<file path="config.mk">
export PLATFORM = ihp-sg13g2
export DESIGN_NAME = count_uart_reporter
export DESIGN_NICKNAME = d
export VERILOG_FILES = /design/src/rtl/count_uart_pkg.sv /design/src/rtl/count_uart_reporter_uart_tx_byte.sv /design/src/rtl/count_uart_reporter.sv
export SDC_FILE = /design/constraint.sdc
export NUM_CORES = 1
export LEC_CHECK = 0
export BUFFER_PORTS_ARGS = -buffer_cell sg13g2_buf_1
export CAP_MARGIN = 20
export CORE_AREA = 20 20 154 157
export DETAILED_ROUTE_END_ITERATION = 10
export DIE_AREA = 0 0 174 177
export GPL_TIMING_DRIVEN = 1
export HOLD_SLACK_MARGIN = 0.1
export PLACE_DENSITY_LB_ADDON = 0.2
export RECOVER_POWER = 100
export SETUP_SLACK_MARGIN = 0.02
export SLEW_MARGIN = 10
export SYNTH_ARGS = -nofsm -noshare
export SYNTH_HDL_FRONTEND = slang
export SYNTH_SLANG_ARGS = --single-unit
</file>
<file path="constraint.sdc">
create_clock -name clk -period 1.4 [get_ports clk]
set_input_delay 0.28 -clock clk [delete_from_list [all_inputs] [get_ports clk]]
set_output_delay 0.28 -clock clk [all_outputs]
set_load 0.005 [all_outputs]
</file>
<file path="src/rtl/count_uart_pkg.sv">
// Shared types and constants for the count UART reporter.
package count_uart_pkg;

  // Serializer line states
  typedef enum logic [1:0] {
    ST_IDLE  = 2'd0,
    ST_START = 2'd1,
    ST_DATA  = 2'd2,
    ST_STOP  = 2'd3
  } uart_state_e;

  // Line feed that terminates every report
  localparam logic [7:0] LF_CHAR = 8'h0A;

  // Bytes per report: high digit, low digit, LF
  localparam int FRAME_BYTES = 3;

  // Upper-case ASCII hex digit for a nibble
  function automatic logic [7:0] hex_to_ascii(input logic [3:0] nibble);
    if (nibble < 4'd10) begin
      return 8'h30 + {4'h0, nibble};
    end else begin
      return 8'h37 + {4'h0, nibble};
    end
  endfunction

endpackage

</file>
<file path="src/rtl/count_uart_reporter_uart_tx_byte.sv">
// 8N1 byte serializer with a valid/ready input handshake.
// in_ready is also high on the last STOP cycle so the next byte of a
// frame follows the stop bit with no idle gap.
module uart_tx_byte
  import count_uart_pkg::*;
#(
  parameter int CLKS_PER_BIT = 16
) (
  input  logic       clk,
  input  logic       reset,
  input  logic       in_valid,
  input  logic [7:0] in_data,
  output logic       in_ready,
  output logic       done,
  output logic       tx
);

  localparam logic [15:0] TICK_LAST = 16'(CLKS_PER_BIT - 1);

  uart_state_e state_q, state_d;
  logic [15:0] timer_q, timer_d;
  logic [2:0]  bit_idx_q, bit_idx_d;
  logic [7:0]  shift_q, shift_d;
  logic        bit_tick;
  logic        accept;

  assign bit_tick = (timer_q == TICK_LAST);
  assign accept   = in_valid && in_ready;

  // State register and datapath flops
  always_ff @(posedge clk) begin
    if (reset) begin
      state_q   <= ST_IDLE;
      timer_q   <= '0;
      bit_idx_q <= '0;
      shift_q   <= '0;
    end else begin
      state_q   <= state_d;
      timer_q   <= timer_d;
      bit_idx_q <= bit_idx_d;
      shift_q   <= shift_d;
    end
  end

  // Next-state logic
  always_comb begin
    state_d = state_q;
    case (state_q)
      ST_IDLE:  if (in_valid) state_d = ST_START;
      ST_START: if (bit_tick) state_d = ST_DATA;
      ST_DATA:  if (bit_tick && (bit_idx_q == 3'd7)) state_d = ST_STOP;
      ST_STOP:  if (bit_tick) state_d = in_valid ? ST_START : ST_IDLE;
      default:  state_d = ST_IDLE;
    endcase
  end

  // Bit timer, bit index and shift register; timer restarts on every state entry
  always_comb begin
    timer_d   = timer_q + 16'd1;
    bit_idx_d = bit_idx_q;
    shift_d   = shift_q;
    if ((state_q == ST_IDLE) || bit_tick || (state_d != state_q)) begin
      timer_d = '0;
    end
    if ((state_q == ST_DATA) && bit_tick) begin
      bit_idx_d = bit_idx_q + 3'd1;
      shift_d   = {1'b0, shift_q[7:1]};
    end
    if (accept) begin
      bit_idx_d = '0;
      shift_d   = in_data;
    end
  end

  // Outputs decoded from the current state
  always_comb begin
    tx       = 1'b1;
    in_ready = 1'b0;
    done     = 1'b0;
    case (state_q)
      ST_IDLE: in_ready = 1'b1;
      ST_START: tx = 1'b0;
      ST_DATA: tx = shift_q[0];
      ST_STOP: begin
        in_ready = bit_tick;
        done     = bit_tick;
      end
      default: tx = 1'b1;
    endcase
  end

endmodule

</file>
<file path="src/rtl/count_uart_reporter.sv">
// Watches count and reports each new value as "HH\n" over UART 8N1.
// One value is buffered; a newer capture overwrites it and is tallied in drops.
// Only the low 8 bits of the captured value are rendered as hex.
module count_uart_reporter
  import count_uart_pkg::*;
#(
  parameter int CLKS_PER_BIT = 16,
  parameter int CNT_W        = 8
) (
  input  logic             clk,
  input  logic             reset,
  input  logic [CNT_W-1:0] count,
  input  logic             report_en,
  output logic             tx,
  output logic             busy,
  output logic [CNT_W-1:0] reports_sent,
  output logic [CNT_W-1:0] drops
);

  localparam logic [1:0] LAST_BYTE = 2'(FRAME_BYTES - 1);

  logic [CNT_W-1:0] shadow_q, shadow_d;
  logic             pending_q, pending_d;
  logic             busy_q, busy_d;
  logic [1:0]       byte_idx_q, byte_idx_d;
  logic [7:0]       lo_char_q, lo_char_d;
  logic [CNT_W-1:0] reports_q, reports_d;
  logic [CNT_W-1:0] drops_q, drops_d;

  logic       capture;
  logic       launch;
  logic       byte_ready;
  logic       byte_done;
  logic       byte_valid;
  logic [7:0] byte_data;

  assign capture = report_en && (count != shadow_q);
  assign launch  = !busy_q && pending_q && byte_ready;

  uart_tx_byte #(
    .CLKS_PER_BIT(CLKS_PER_BIT)
  ) u_tx (
    .clk      (clk),
    .reset    (reset),
    .in_valid (byte_valid),
    .in_data  (byte_data),
    .in_ready (byte_ready),
    .done     (byte_done),
    .tx       (tx)
  );

  // Capture, frame sequencing and statistics
  always_comb begin
    shadow_d   = shadow_q;
    pending_d  = pending_q;
    busy_d     = busy_q;
    byte_idx_d = byte_idx_q;
    lo_char_d  = lo_char_q;
    reports_d  = reports_q;
    drops_d    = drops_q;
    byte_valid = 1'b0;
    byte_data  = (byte_idx_q == 2'd0) ? lo_char_q : LF_CHAR;

    // Frame start uses the shadow value from before this edge's capture
    if (launch) begin
      byte_valid = 1'b1;
      byte_data  = hex_to_ascii(shadow_q[7:4]);
      lo_char_d  = hex_to_ascii(shadow_q[3:0]);
      byte_idx_d = 2'd0;
      busy_d     = 1'b1;
      pending_d  = 1'b0;
    end else if (busy_q && byte_done) begin
      if (byte_idx_q < LAST_BYTE) begin
        byte_valid = 1'b1;
        byte_idx_d = byte_idx_q + 2'd1;
      end else begin
        busy_d    = 1'b0;
        reports_d = reports_q + 1'b1;
      end
    end

    // A capture always leaves a value pending; overwriting an unsent one is a drop
    if (capture) begin
      shadow_d  = count;
      pending_d = 1'b1;
      if (pending_q && !launch && (drops_q != '1)) begin
        drops_d = drops_q + 1'b1;
      end
    end
  end

  // Register all top-level state
  always_ff @(posedge clk) begin
    if (reset) begin
      shadow_q   <= '0;
      pending_q  <= 1'b0;
      busy_q     <= 1'b0;
      byte_idx_q <= '0;
      lo_char_q  <= '0;
      reports_q  <= '0;
      drops_q    <= '0;
    end else begin
      shadow_q   <= shadow_d;
      pending_q  <= pending_d;
      busy_q     <= busy_d;
      byte_idx_q <= byte_idx_d;
      lo_char_q  <= lo_char_d;
      reports_q  <= reports_d;
      drops_q    <= drops_d;
    end
  end

  assign busy         = busy_q;
  assign reports_sent = reports_q;
  assign drops        = drops_q;

endmodule

</file>
==> flow_summary.ini, run 1 <==
[outcome]
outcome = finished, violations left
failed_checks = max-fanout violations

[sta]
rsz0062_at_grt = true
clock_skew_ns = 0.003335
relSlewSlack_pct = 88.51
finalSetupViolCount = 0
clock.fmax_mhz = 764.7
post-route-period-util_pct = 93.41
finalHoldViolations = 0
hold_ws_ns = 0.1380
min_period_ns = 1.308
tightest_slew_ns = 0.2880
drv_fanout = 1
drv_slew = 0
fin_ws_ns = 0.09232

[die]
core_mm2 = 0.01765
ios = 29
start_util_pct = 35.61
dieHeight_um = 177
die_w_um = 174
dieArea_mm2 = 0.03080
std_cell_rows = 35
tap_cells = 0

[detailed_routing]
antenna_left = 0
drt_iter0_markers = 103
routedWlPerCell_um = 21.39
drt_wl_total_mm = 10.89
via_count = 2821
drc_errors = 0
vias_per_cell = 5.542
dr.pass1.iters = 4

[finish]
num-fill-cells = 1112
drive_above_1_share_pct = 8.644
area_growth_pct = 19.65
multi_input_area_mm2 = 0.002932
diodes = 0
final_cells = 509
ff_latch_area_mm2 = 0.003050
fin_nets = 520
fin_util_pct = 42.61

[setup_path]
r2r_slack_ns = 0.09
path_class = flop to flop
critPathMaxFanout = 7
critPathArrivalTime_ns = 1.52
cp-end-kind = flop
cp-start-kind = flop
timing.rr.end = reports_sent[7]$_SDFFE_PP0P_
r2r_cells = 7
required_ns = 1.61
timing.rr.start = u_tx.timer_q[6]$_SDFF_PP0_

[placement]
place_worst_setup_slack_ns = 0.04091
dp_hpwl_mm = 8.356
place_congestion = 0.4938
dpl.cell_count = 484
io_buffers = 28

[grt]
grt_usage_pct = 5.105
grt_first_pass_wirelength_mm = 17.76
grt_max_degree = 17
overflow = 0
grt_pass1_vias = 2895
antenna_found_initial = 0

[clocking]
clk_pin_slew_ns = 0.03
clkSinkCount = 62
clock_tree.htree_level_count = 4
clk_latency_ns = 0.33
cts_tree = built
root_buffer = buf_4
cts-buffers-inserted = 17
clock_path_buffers = 2

[min_path]
holdCritStartpoint = count[0]
hold_path.class = primary input to flop
holdPathStages = 3
hold_end = shadow_q[0]$_SDFFE_PP0P_

[power_and_ir_drop]
p_per_area_mw_per_mm2 = 545.1
p_seq_share_pct = 60.8
swShare_pct = 16.34
power.leakage_nw = 658.4
power_frac_clock_pct = 33.4
peakVddDrop_v = 0.006278
p_comb_share_pct = 5.9
internal_power_mw = 3.430
p_sw_mw = 0.6700

[logic_synthesis]
ys_types = 32
syn_area_mm2 = 0.006287
yosys.area.top_type = dfrbpq_1
syn_area_per_cell_um2 = 16.90
synth_top_area_share_pct = 48.31
yosysWarnings = 1
seq_area_frac_synth_pct = 48.31
syn-instance-count = 372
synth_top_flop_cell = dfrbpq_1
synth_area_leaders = dfrbpq_1 (48%), xnor2_1 (6.0%), nor2_1 (5.5%)
ys_ff_latch = 62

[run]
maxCapViolations = 0
## through the flow
stage	total power [mW]	setup TNS (ns)	cell area (um^2)
floorplan	2.679	0	6730
global placement	2.748	0	7047
detailed placement	2.750	0	7047
CTS	4.150	0	7455
global route	4.261	-0.001962	7523
finish	4.100	0	7523
## final cells by class
| cell class | count | share of cell area (%) |
|---|---|---|
| tie cells | 62 | 5.982 |
| multi-input cells | 271 | 38.98 |
| flip-flops and latches | 62 | 40.55 |
| repair buffers | 77 | 7.839 |
| clock buffers | 17 | 5.210 |
| inverters | 18 | 1.302 |
| clock inverters | 2 | 0.1447 |
## synthesized netlist by cell type (all sizes together) (7+ instances only)
library cell  count
mux2             16
inv              18
a221oi            8
o21ai            16
nand4            11
nor4             12
xnor2            26
nor2             48
nor3             18
buf              20
xor2             10
nand3            10
and2             11
nand2            23
nor2b            16
dfrbpq           62
a21oi            14
nand2b            7
## worst max-delay path, cell delays in order (launching register included)
cell and delay (ns):
dfrbpq_1 0.21, nor4_2 0.19, nand4_1 0.15, buf_4 0.13
buf_1 0.08, nor4_2 0.20, nand2_1 0.10, mux2_1 0.14
## cell families (layout without fill, tap and decap cells)
kind of cell / count (synthesis) / after routing / synth area share (%)
AO/OA/AOI/OAI: 44 / 44 / 7.298
AND/OR/NAND/NOR: 175 / 175 / 26.35
other: 1 / 62 / 0.1154
buffers and inverters: 38 / 114 / 4.993
multiplexers: 16 / 16 / 4.618
XOR/XNOR: 36 / 36 / 8.312
flip-flops: 62 / 62 / 48.31
## repair_timing
item,CTS,global route
hold buffers,0,0
endpoints found under the setup margin,1,25
hold endpoints to repair,0,0
pin swaps,0,7
setup buffers,0,6
gates resized for setup,2,14
## layout by cell type, fill, tap and decap left out, types with 2 or more instances in the layout
cell type,netlist,routed
a21oi_1,13,13
a221oi_1,8,8
a22oi_1,6,6
and2_1,11,11
and4_1,6,6
buf_1,9,69
buf_2,5,5
buf_4,4,4
buf_8,2,16
dfrbpq_1,62,55
dfrbpq_2,0,7
inv_1,18,20
mux2_1,16,16
nand2_1,22,22
nand2b_1,7,7
nand3_1,10,10
nand4_1,11,11
nor2_1,48,47
nor2b_1,16,16
nor3_1,16,16
nor3_2,2,2
nor4_1,5,5
nor4_2,7,7
o21ai_1,16,16
or2_1,6,6
or3_1,4,4
or4_1,2,2
tiehi,1,62
xnor2_1,26,26
xor2_1,10,10
## registers in the layout, indices dropped and copies added (netlist names)
register        flops
shadow_q            8
u_tx.timer_q       16
busy                1
byte_idx_q          2
u_tx.bit_idx_q      3
drops               8
lo_char_q           6
reports_sent        8
pending_q           1
u_tx.shift_q        7
u_tx.state_q        2
## metal layers
metal | up-vias | wire, um | global-route usage (%)
Metal1 | 1542 | - | -
Metal2 | 1219 | 5826 | 12.71
Metal3 | 60 | 4656 | 8.248
Metal4 | 0 | 404 | 0
Metal5 | - | 0 | 0
## worst max-delay path by stage
| stage | from | end | slack, ns | cells past startpoint |
|---|---|---|---|---|
| 2_1_floorplan | u_tx.timer_q[1]$_SDFF_PP0_ | u_tx.shift_q[1]$_SDFFE_PP0P_ | 0.19 | 8 |
| 6_report | u_tx.timer_q[6]$_SDFF_PP0_ | reports_sent[7]$_SDFFE_PP0P_ | 0.09 | 7 |
| 5_1_grt | u_tx.timer_q[13]$_SDFF_PP0_ | reports_sent[7]$_SDFFE_PP0P_ | -0.002 | 7 |
| 4_1_cts | u_tx.timer_q[1]$_SDFF_PP0_ | drops[3]$_SDFFE_PP0P_ | 0.03 | 7 |
| 3_3_place_gp | u_tx.timer_q[1]$_SDFF_PP0_ | u_tx.shift_q[5]$_SDFFE_PP0P_ | 0.07 | 7 |
| 3_5_place_dp | u_tx.timer_q[1]$_SDFF_PP0_ | drops[3]$_SDFFE_PP0P_ | 0.04 | 7 |
## power by group through the flow
stage | sequential, mW | clock (mW) | combinational (mW)
floorplan | 2.51 | 0 | 0.173
global placement | 2.51 | 0 | 0.235
detailed placement | 2.51 | 0 | 0.236
CTS | 2.49 | 1.42 | 0.237
global route | 2.50 | 1.49 | 0.273
finish | 2.49 | 1.37 | 0.240
Note: power is estimated with default switching activity, not from simulation.
==> run 2: changes to the inputs <==
--- a/config.mk
+++ b/config.mk
@@ -7,9 +7,10 @@
 export LEC_CHECK = 0
 export BUFFER_PORTS_ARGS = -buffer_cell sg13g2_buf_1
 export CAP_MARGIN = 20
-export CORE_AREA = 20 20 154 157
+export CORE_AREA = 20 20 177 180
+export CTS_BUF_LIST = sg13g2_buf_8
 export DETAILED_ROUTE_END_ITERATION = 10
-export DIE_AREA = 0 0 174 177
+export DIE_AREA = 0 0 197 200
 export GPL_TIMING_DRIVEN = 1
 export HOLD_SLACK_MARGIN = 0.1
 export PLACE_DENSITY_LB_ADDON = 0.2
==> run 2 against run 1 <==
Compared with the run above:
- the flow still finishes with violations (max-fanout violations)
- clock skew is 0.0042 ns higher
- via count is 1.5% lower
- worst hold slack better by 0.10 ns
- maximum frequency is 3.3% lower
- power is 0.82% higher
- clock power hardly changed
- sequential share of layout area is 0.95 points lower
- non-clock buffer count is 15 higher
- routed wire length is 1.6% higher
- final cell count is 2.9% higher
- utilization is 11 points lower
- critical path type unchanged
- largest cell class unchanged
- largest power group unchanged
- highest routed layer unchanged
==> flow_summary.ini, run 2 (synthesized netlist as in run 1, its figures left out) <==
[detailed_routing]
dr.pass1.iters = 4
routedWlPerCell_um = 21.11
via_count = 2779
drc_errors = 0
antenna_left = 0
drt_iter0_markers = 95
drt_wl_total_mm = 11.06
vias_per_cell = 5.303

[clocking]
cts_tree = built
cts-buffers-inserted = 17
cts_hold_buf = 0
root_buffer = buf_8
clock_tree.htree_level_count = 4
clkSinkCount = 62
clk_pin_slew_ns = 0.03
clock_path_buffers = 2
clk_latency_ns = 0.23

[die]
std_cell_rows = 41
ios = 29
dieHeight_um = 200
dieArea_mm2 = 0.03940
start_util_pct = 25.92
core_mm2 = 0.02425
tap_cells = 0
die_w_um = 197

[sta]
relSlewSlack_pct = 89.45
finalSetupViolCount = 0
fin_ws_ns = 0.04765
post-route-period-util_pct = 96.60
clock_skew_ns = 0.007504
rsz0062_at_grt = true
min_period_ns = 1.352
final.setup.tns_ns = 0
hold_ws_ns = 0.2409
drv_fanout = 1
finalHoldViolations = 0
tightest_slew_ns = 0.2644
clock.fmax_mhz = 739.5
drv_slew = 0

[finish]
diodes = 0
multi_input_area_mm2 = 0.002956
largest_reg_flops = 16
drive_above_1_share_pct = 9.542
final_cell_mix = buf_1 (80), tiehi (62), dfrbpq_1 (58), nor2_1 (46), xnor2_1 (26)
layout_commonest_cell = buf_1
ff_latch_area_mm2 = 0.003045
area_growth_pct = 22.31
fin_nets = 535
num-fill-cells = 1629
regMostFlops = u_tx.timer_q

[run]
maxCapViolations = 0

[placement]
io_buffers = 28
place_worst_setup_slack_ns = -0.02524
place_congestion = 0.4980
dp_hpwl_mm = 8.573

[setup_path]
critical-path-slowest-cell = dfrbpq_1
cp-end-kind = flop
critPathArrivalTime_ns = 1.45
cp_top_family = simple AND/OR/NAND/NOR gates
path_class = flop to flop
crit_top_cell = buf_1
required_ns = 1.50
path_cells = nor4_2 -> nand4_1 -> buf_2 -> buf_1 -> a21oi_2 -> buf_8 -> buf_1 -> o21ai_1 -> nor2b_1
cp_num_buf_inv = 4
cp-start-kind = flop
critPathMaxFanout = 7
slowest_delay_ns = 0.21

[outcome]
failed_checks = max-fanout violations
outcome = finished, violations left

[grt]
overflow = 0
grt_max_degree = 17
grt_pass1_vias = 2896
grt_usage_pct = 3.934
grt_first_pass_wirelength_mm = 17.61
antenna_found_initial = 0

[power_and_ir_drop]
p_per_area_mw_per_mm2 = 537.6
peakVddDrop_v = 0.005145
power.leakage_nw = 1057

[min_path]
hold_path.class = primary input to flop
run 2: cell types whose count changed in the layout (fill, tap and decap cells not counted), sizes merged:
cell,change
buf,+15
run 2: path summary, 6_finish.rpt:
kind	startpoint	to	slack [ns]	depth (start not counted)
worst max-delay path	u_tx.timer_q[6]$_SDFF_PP0_	lo_char_q[5]$_SDFFE_PP0P_	0.05	9
worst min-delay path	count[0]	shadow_q[0]$_SDFFE_PP0P_	0.24	3
worst max register to register	u_tx.timer_q[6]$_SDFF_PP0_	lo_char_q[5]$_SDFFE_PP0P_	0.05	9
worst min register to register	lo_char_q[6]$_SDFFE_PP0P_	lo_char_q[6]$_SDFFE_PP0P_	0.30	2
run 2: final cells by class:
type | instances | area share, %
flip-flops and latches | 62 | 39.59
clock inverters | 2 | 0.1416
repair buffers | 92 | 9.486
multi-input cells | 271 | 38.44
clock buffers | 17 | 5.215
tie cells | 62 | 5.852
inverters | 18 | 1.274
run 2: what timing repair did:
| action | CTS | global route |
|---|---|---|
| pin swaps | 5 | 23 |
| setup endpoints to repair | 11 | 38 |
| resized for setup | 2 | 12 |
| setup buffers | 2 | 19 |
run 2: metal layers:
layer / GRT usage, % / routed length, um / vias to the layer above
Metal5: 0 / 0 / -
Metal4: 0 / 142 / 0
Metal3: 6.573 / 4814 / 23
Metal2: 9.502 / 6107 / 1183
Metal1: - / - / 1573
run 2: where the power goes:
part,internal (mW),switching [mW],total (mW)
Combinational,0.109,0.139,0.248
Clock,0.885,0.505,1.39
Sequential,2.47,0.0278,2.49
run 2: worst min-delay path: stages:
cell and delay, ns:
buf_1 0.07, nand2_1 0.04, a21oi_1 0.05
run 2: stage by stage:
stage | instances | util [%] | power [mW] | instance area (um^2)
2_1_floorplan | 433 | - | 2.679 | 6730
6_report | 524 | 31.71 | 4.134 | 7689
4_1_cts | 505 | 30.91 | 4.167 | 7495
3_5_place_dp | 484 | 29.10 | 2.753 | 7058
3_3_place_gp | 484 | 29.10 | 2.751 | 7058
5_1_grt | 524 | 31.71 | 4.288 | 7689
==> run 3: changes to the inputs <==
--- a/config.mk
+++ b/config.mk
@@ -5,7 +5,7 @@
 export SDC_FILE = /design/constraint.sdc
 export NUM_CORES = 1
 export LEC_CHECK = 0
-export BUFFER_PORTS_ARGS = -buffer_cell sg13g2_buf_1
+export BUFFER_PORTS_ARGS = -buffer_cell sg13g2_buf_2
 export CAP_MARGIN = 20
 export CORE_AREA = 20 20 177 180
 export CTS_BUF_LIST = sg13g2_buf_8
==> run 3 against run 2 <==
Compared with the run above:
- the flow still finishes with violations (max-fanout violations)
- utilization down 0.52 points
- via count up 2.3%
- power down 0.28%
- clock skew down 0.0039 ns
- register-to-register slack better by 0.04 ns
- maximum frequency up 2.7%
- critical path type unchanged
==> flow_summary.ini, run 3 (synthesized netlist as in run 1, its figures left out) <==
[outcome]
outcome = finished, violations left
failed_checks = max-fanout violations

[placement]
dpl.cell_count = 482
dp_hpwl_mm = 8.513
io_buffers = 28
place_congestion = 0.4935

[sta]
rsz0062_at_grt = true
drv_fanout = 1
relSlewSlack_pct = 87.58
drv_slew = 0
final.setup.tns_ns = 0
tightest_slew_ns = 0.3113
clock.fmax_mhz = 759.3
post-route-period-util_pct = 94.07
finalSetupViolCount = 0
finalHoldViolations = 0
min_period_ns = 1.317
clock_skew_ns = 0.003622

[finish]
regMostFlops = u_tx.timer_q
largest_reg_flops = 16
multi_input_area_mm2 = 0.002936
area_growth_pct = 20.32
ff_latch_area_mm2 = 0.003045
num-fill-cells = 1656
fin_nets = 523
final_cell_mix = buf_1 (65), tiehi (62), dfrbpq_1 (58), nor2_1 (46), xnor2_1 (26)
diodes = 0
fin_util_pct = 31.19
layout_commonest_cell = buf_1
final_cells = 512
drive_above_1_share_pct = 9.766

[die]
dieArea_mm2 = 0.03940
tap_cells = 0
core_mm2 = 0.02425
die_w_um = 197
ios = 29
std_cell_rows = 41
start_util_pct = 25.92
dieHeight_um = 200

[grt]
grt_max_degree = 17
grt_pass1_vias = 2958
grt_usage_pct = 3.988
antenna_found_initial = 0
grt_first_pass_wirelength_mm = 17.78
overflow = 0

[setup_path]
cp-start-kind = flop
cp-end-kind = flop
timing.rr.start = u_tx.timer_q[0]$_SDFF_PP0_
crit_start = u_tx.timer_q[0]$_SDFF_PP0_
path_class = flop to flop
critPathMaxFanout = 5
required_ns = 1.50
critPathArrivalTime_ns = 1.42

[clocking]
clkSinkCount = 62
root_buffer = buf_8
cts-buffers-inserted = 17
clk_pin_slew_ns = 0.03
cts_tree = built
clock_tree.htree_level_count = 4
clk_latency_ns = 0.22
clock_path_buffers = 2

[detailed_routing]
via_count = 2842
dr.pass1.iters = 4
drt_wl_total_mm = 11.16
drc_errors = 0
routedWlPerCell_um = 21.80
vias_per_cell = 5.551
drt_iter0_markers = 97
antenna_left = 0

[power_and_ir_drop]
p_comb_share_pct = 5.8
internal_power_mw = 3.453
p_seq_share_pct = 60.5
p_sw_mw = 0.6676
power_mw = 4.122
power_frac_clock_pct = 33.6
peakVddDrop_v = 0.005510
p_per_area_mw_per_mm2 = 544.9
power.leakage_nw = 1063
swShare_pct = 16.19

[min_path]
hold_path.class = primary input to flop
holdCritStartpoint = count[0]

[run]
maxCapViolations = 0
run 3: cell types whose count changed in the layout (fill, tap and decap cells not counted), sizes merged:
cell	previous run	this run
buf	109	97
run 3: cell type report:
type	instances	area share, %
Clock buffer	17	5.301
Clock inverter	2	0.1439
Inverter	18	1.295
Multi-Input combinational cell	271	38.81
Sequential cell	62	40.25
Tie cell	62	5.949
Timing Repair Buffer	80	8.251
run 3: path summary, 6_finish.rpt:
| kind | to | slack, ns | cells past startpoint |
|---|---|---|---|
| setup / recovery | u_tx.timer_q[15]$_SDFF_PP0_ | 0.08 | 6 |
| hold / removal | shadow_q[0]$_SDFFE_PP0P_ | 0.25 | 3 |
| setup reg to reg | u_tx.timer_q[15]$_SDFF_PP0_ | 0.08 | 6 |
| hold reg to reg | lo_char_q[2]$_SDFFE_PP0P_ | 0.29 | 2 |
run 3: per-stage QoR:
| step | area, um^2 | setup slack, ns | hold slack, ns |
|---|---|---|---|
| finish | 7564 | 0.08305 | 0.2487 |
| global route | 7564 | -0.01574 | 0.2386 |
| CTS | 7530 | 0.02691 | 0.2373 |
| detailed placement | 7098 | -0.07752 | 0.2897 |
| global placement | 7091 | -0.07478 | 0.2874 |
| floorplan | 6730 | 0.1850 | 0.2712 |
run 3: timing repair:
action	in CTS	in global routing
setup buffers	1	10
resized for setup	2	11
pin swaps	1	11
endpoints found under the setup margin	8	30
hold buffers	0	0
run 3: worst max-delay path: stages (launching register included):
cell and delay, ns:
dfrbpq_1 0.19, buf_1 0.13, nand4_1 0.21, nor4_1 0.33, nand3_1 0.16, xor2_1 0.12
nor2_1 0.05
run 3: per-layer routing:
metal	vias up	track usage (%)	wire length [um]
Metal4	0	0.09159	462
Metal2	1222	9.342	5688
Metal1	1553	-	-
Metal3	67	6.817	5011
Metal5	-	0	0
run 3: power groups by stage:
stage | registers (mW) | clock network, mW | logic [mW]
after floorplan | 2.51 | 0 | 0.173
after global placement | 2.52 | 0 | 0.242
after detailed placement | 2.52 | 0 | 0.242
after CTS | 2.49 | 1.44 | 0.243
after global routing | 2.50 | 1.52 | 0.271
final | 2.49 | 1.39 | 0.241
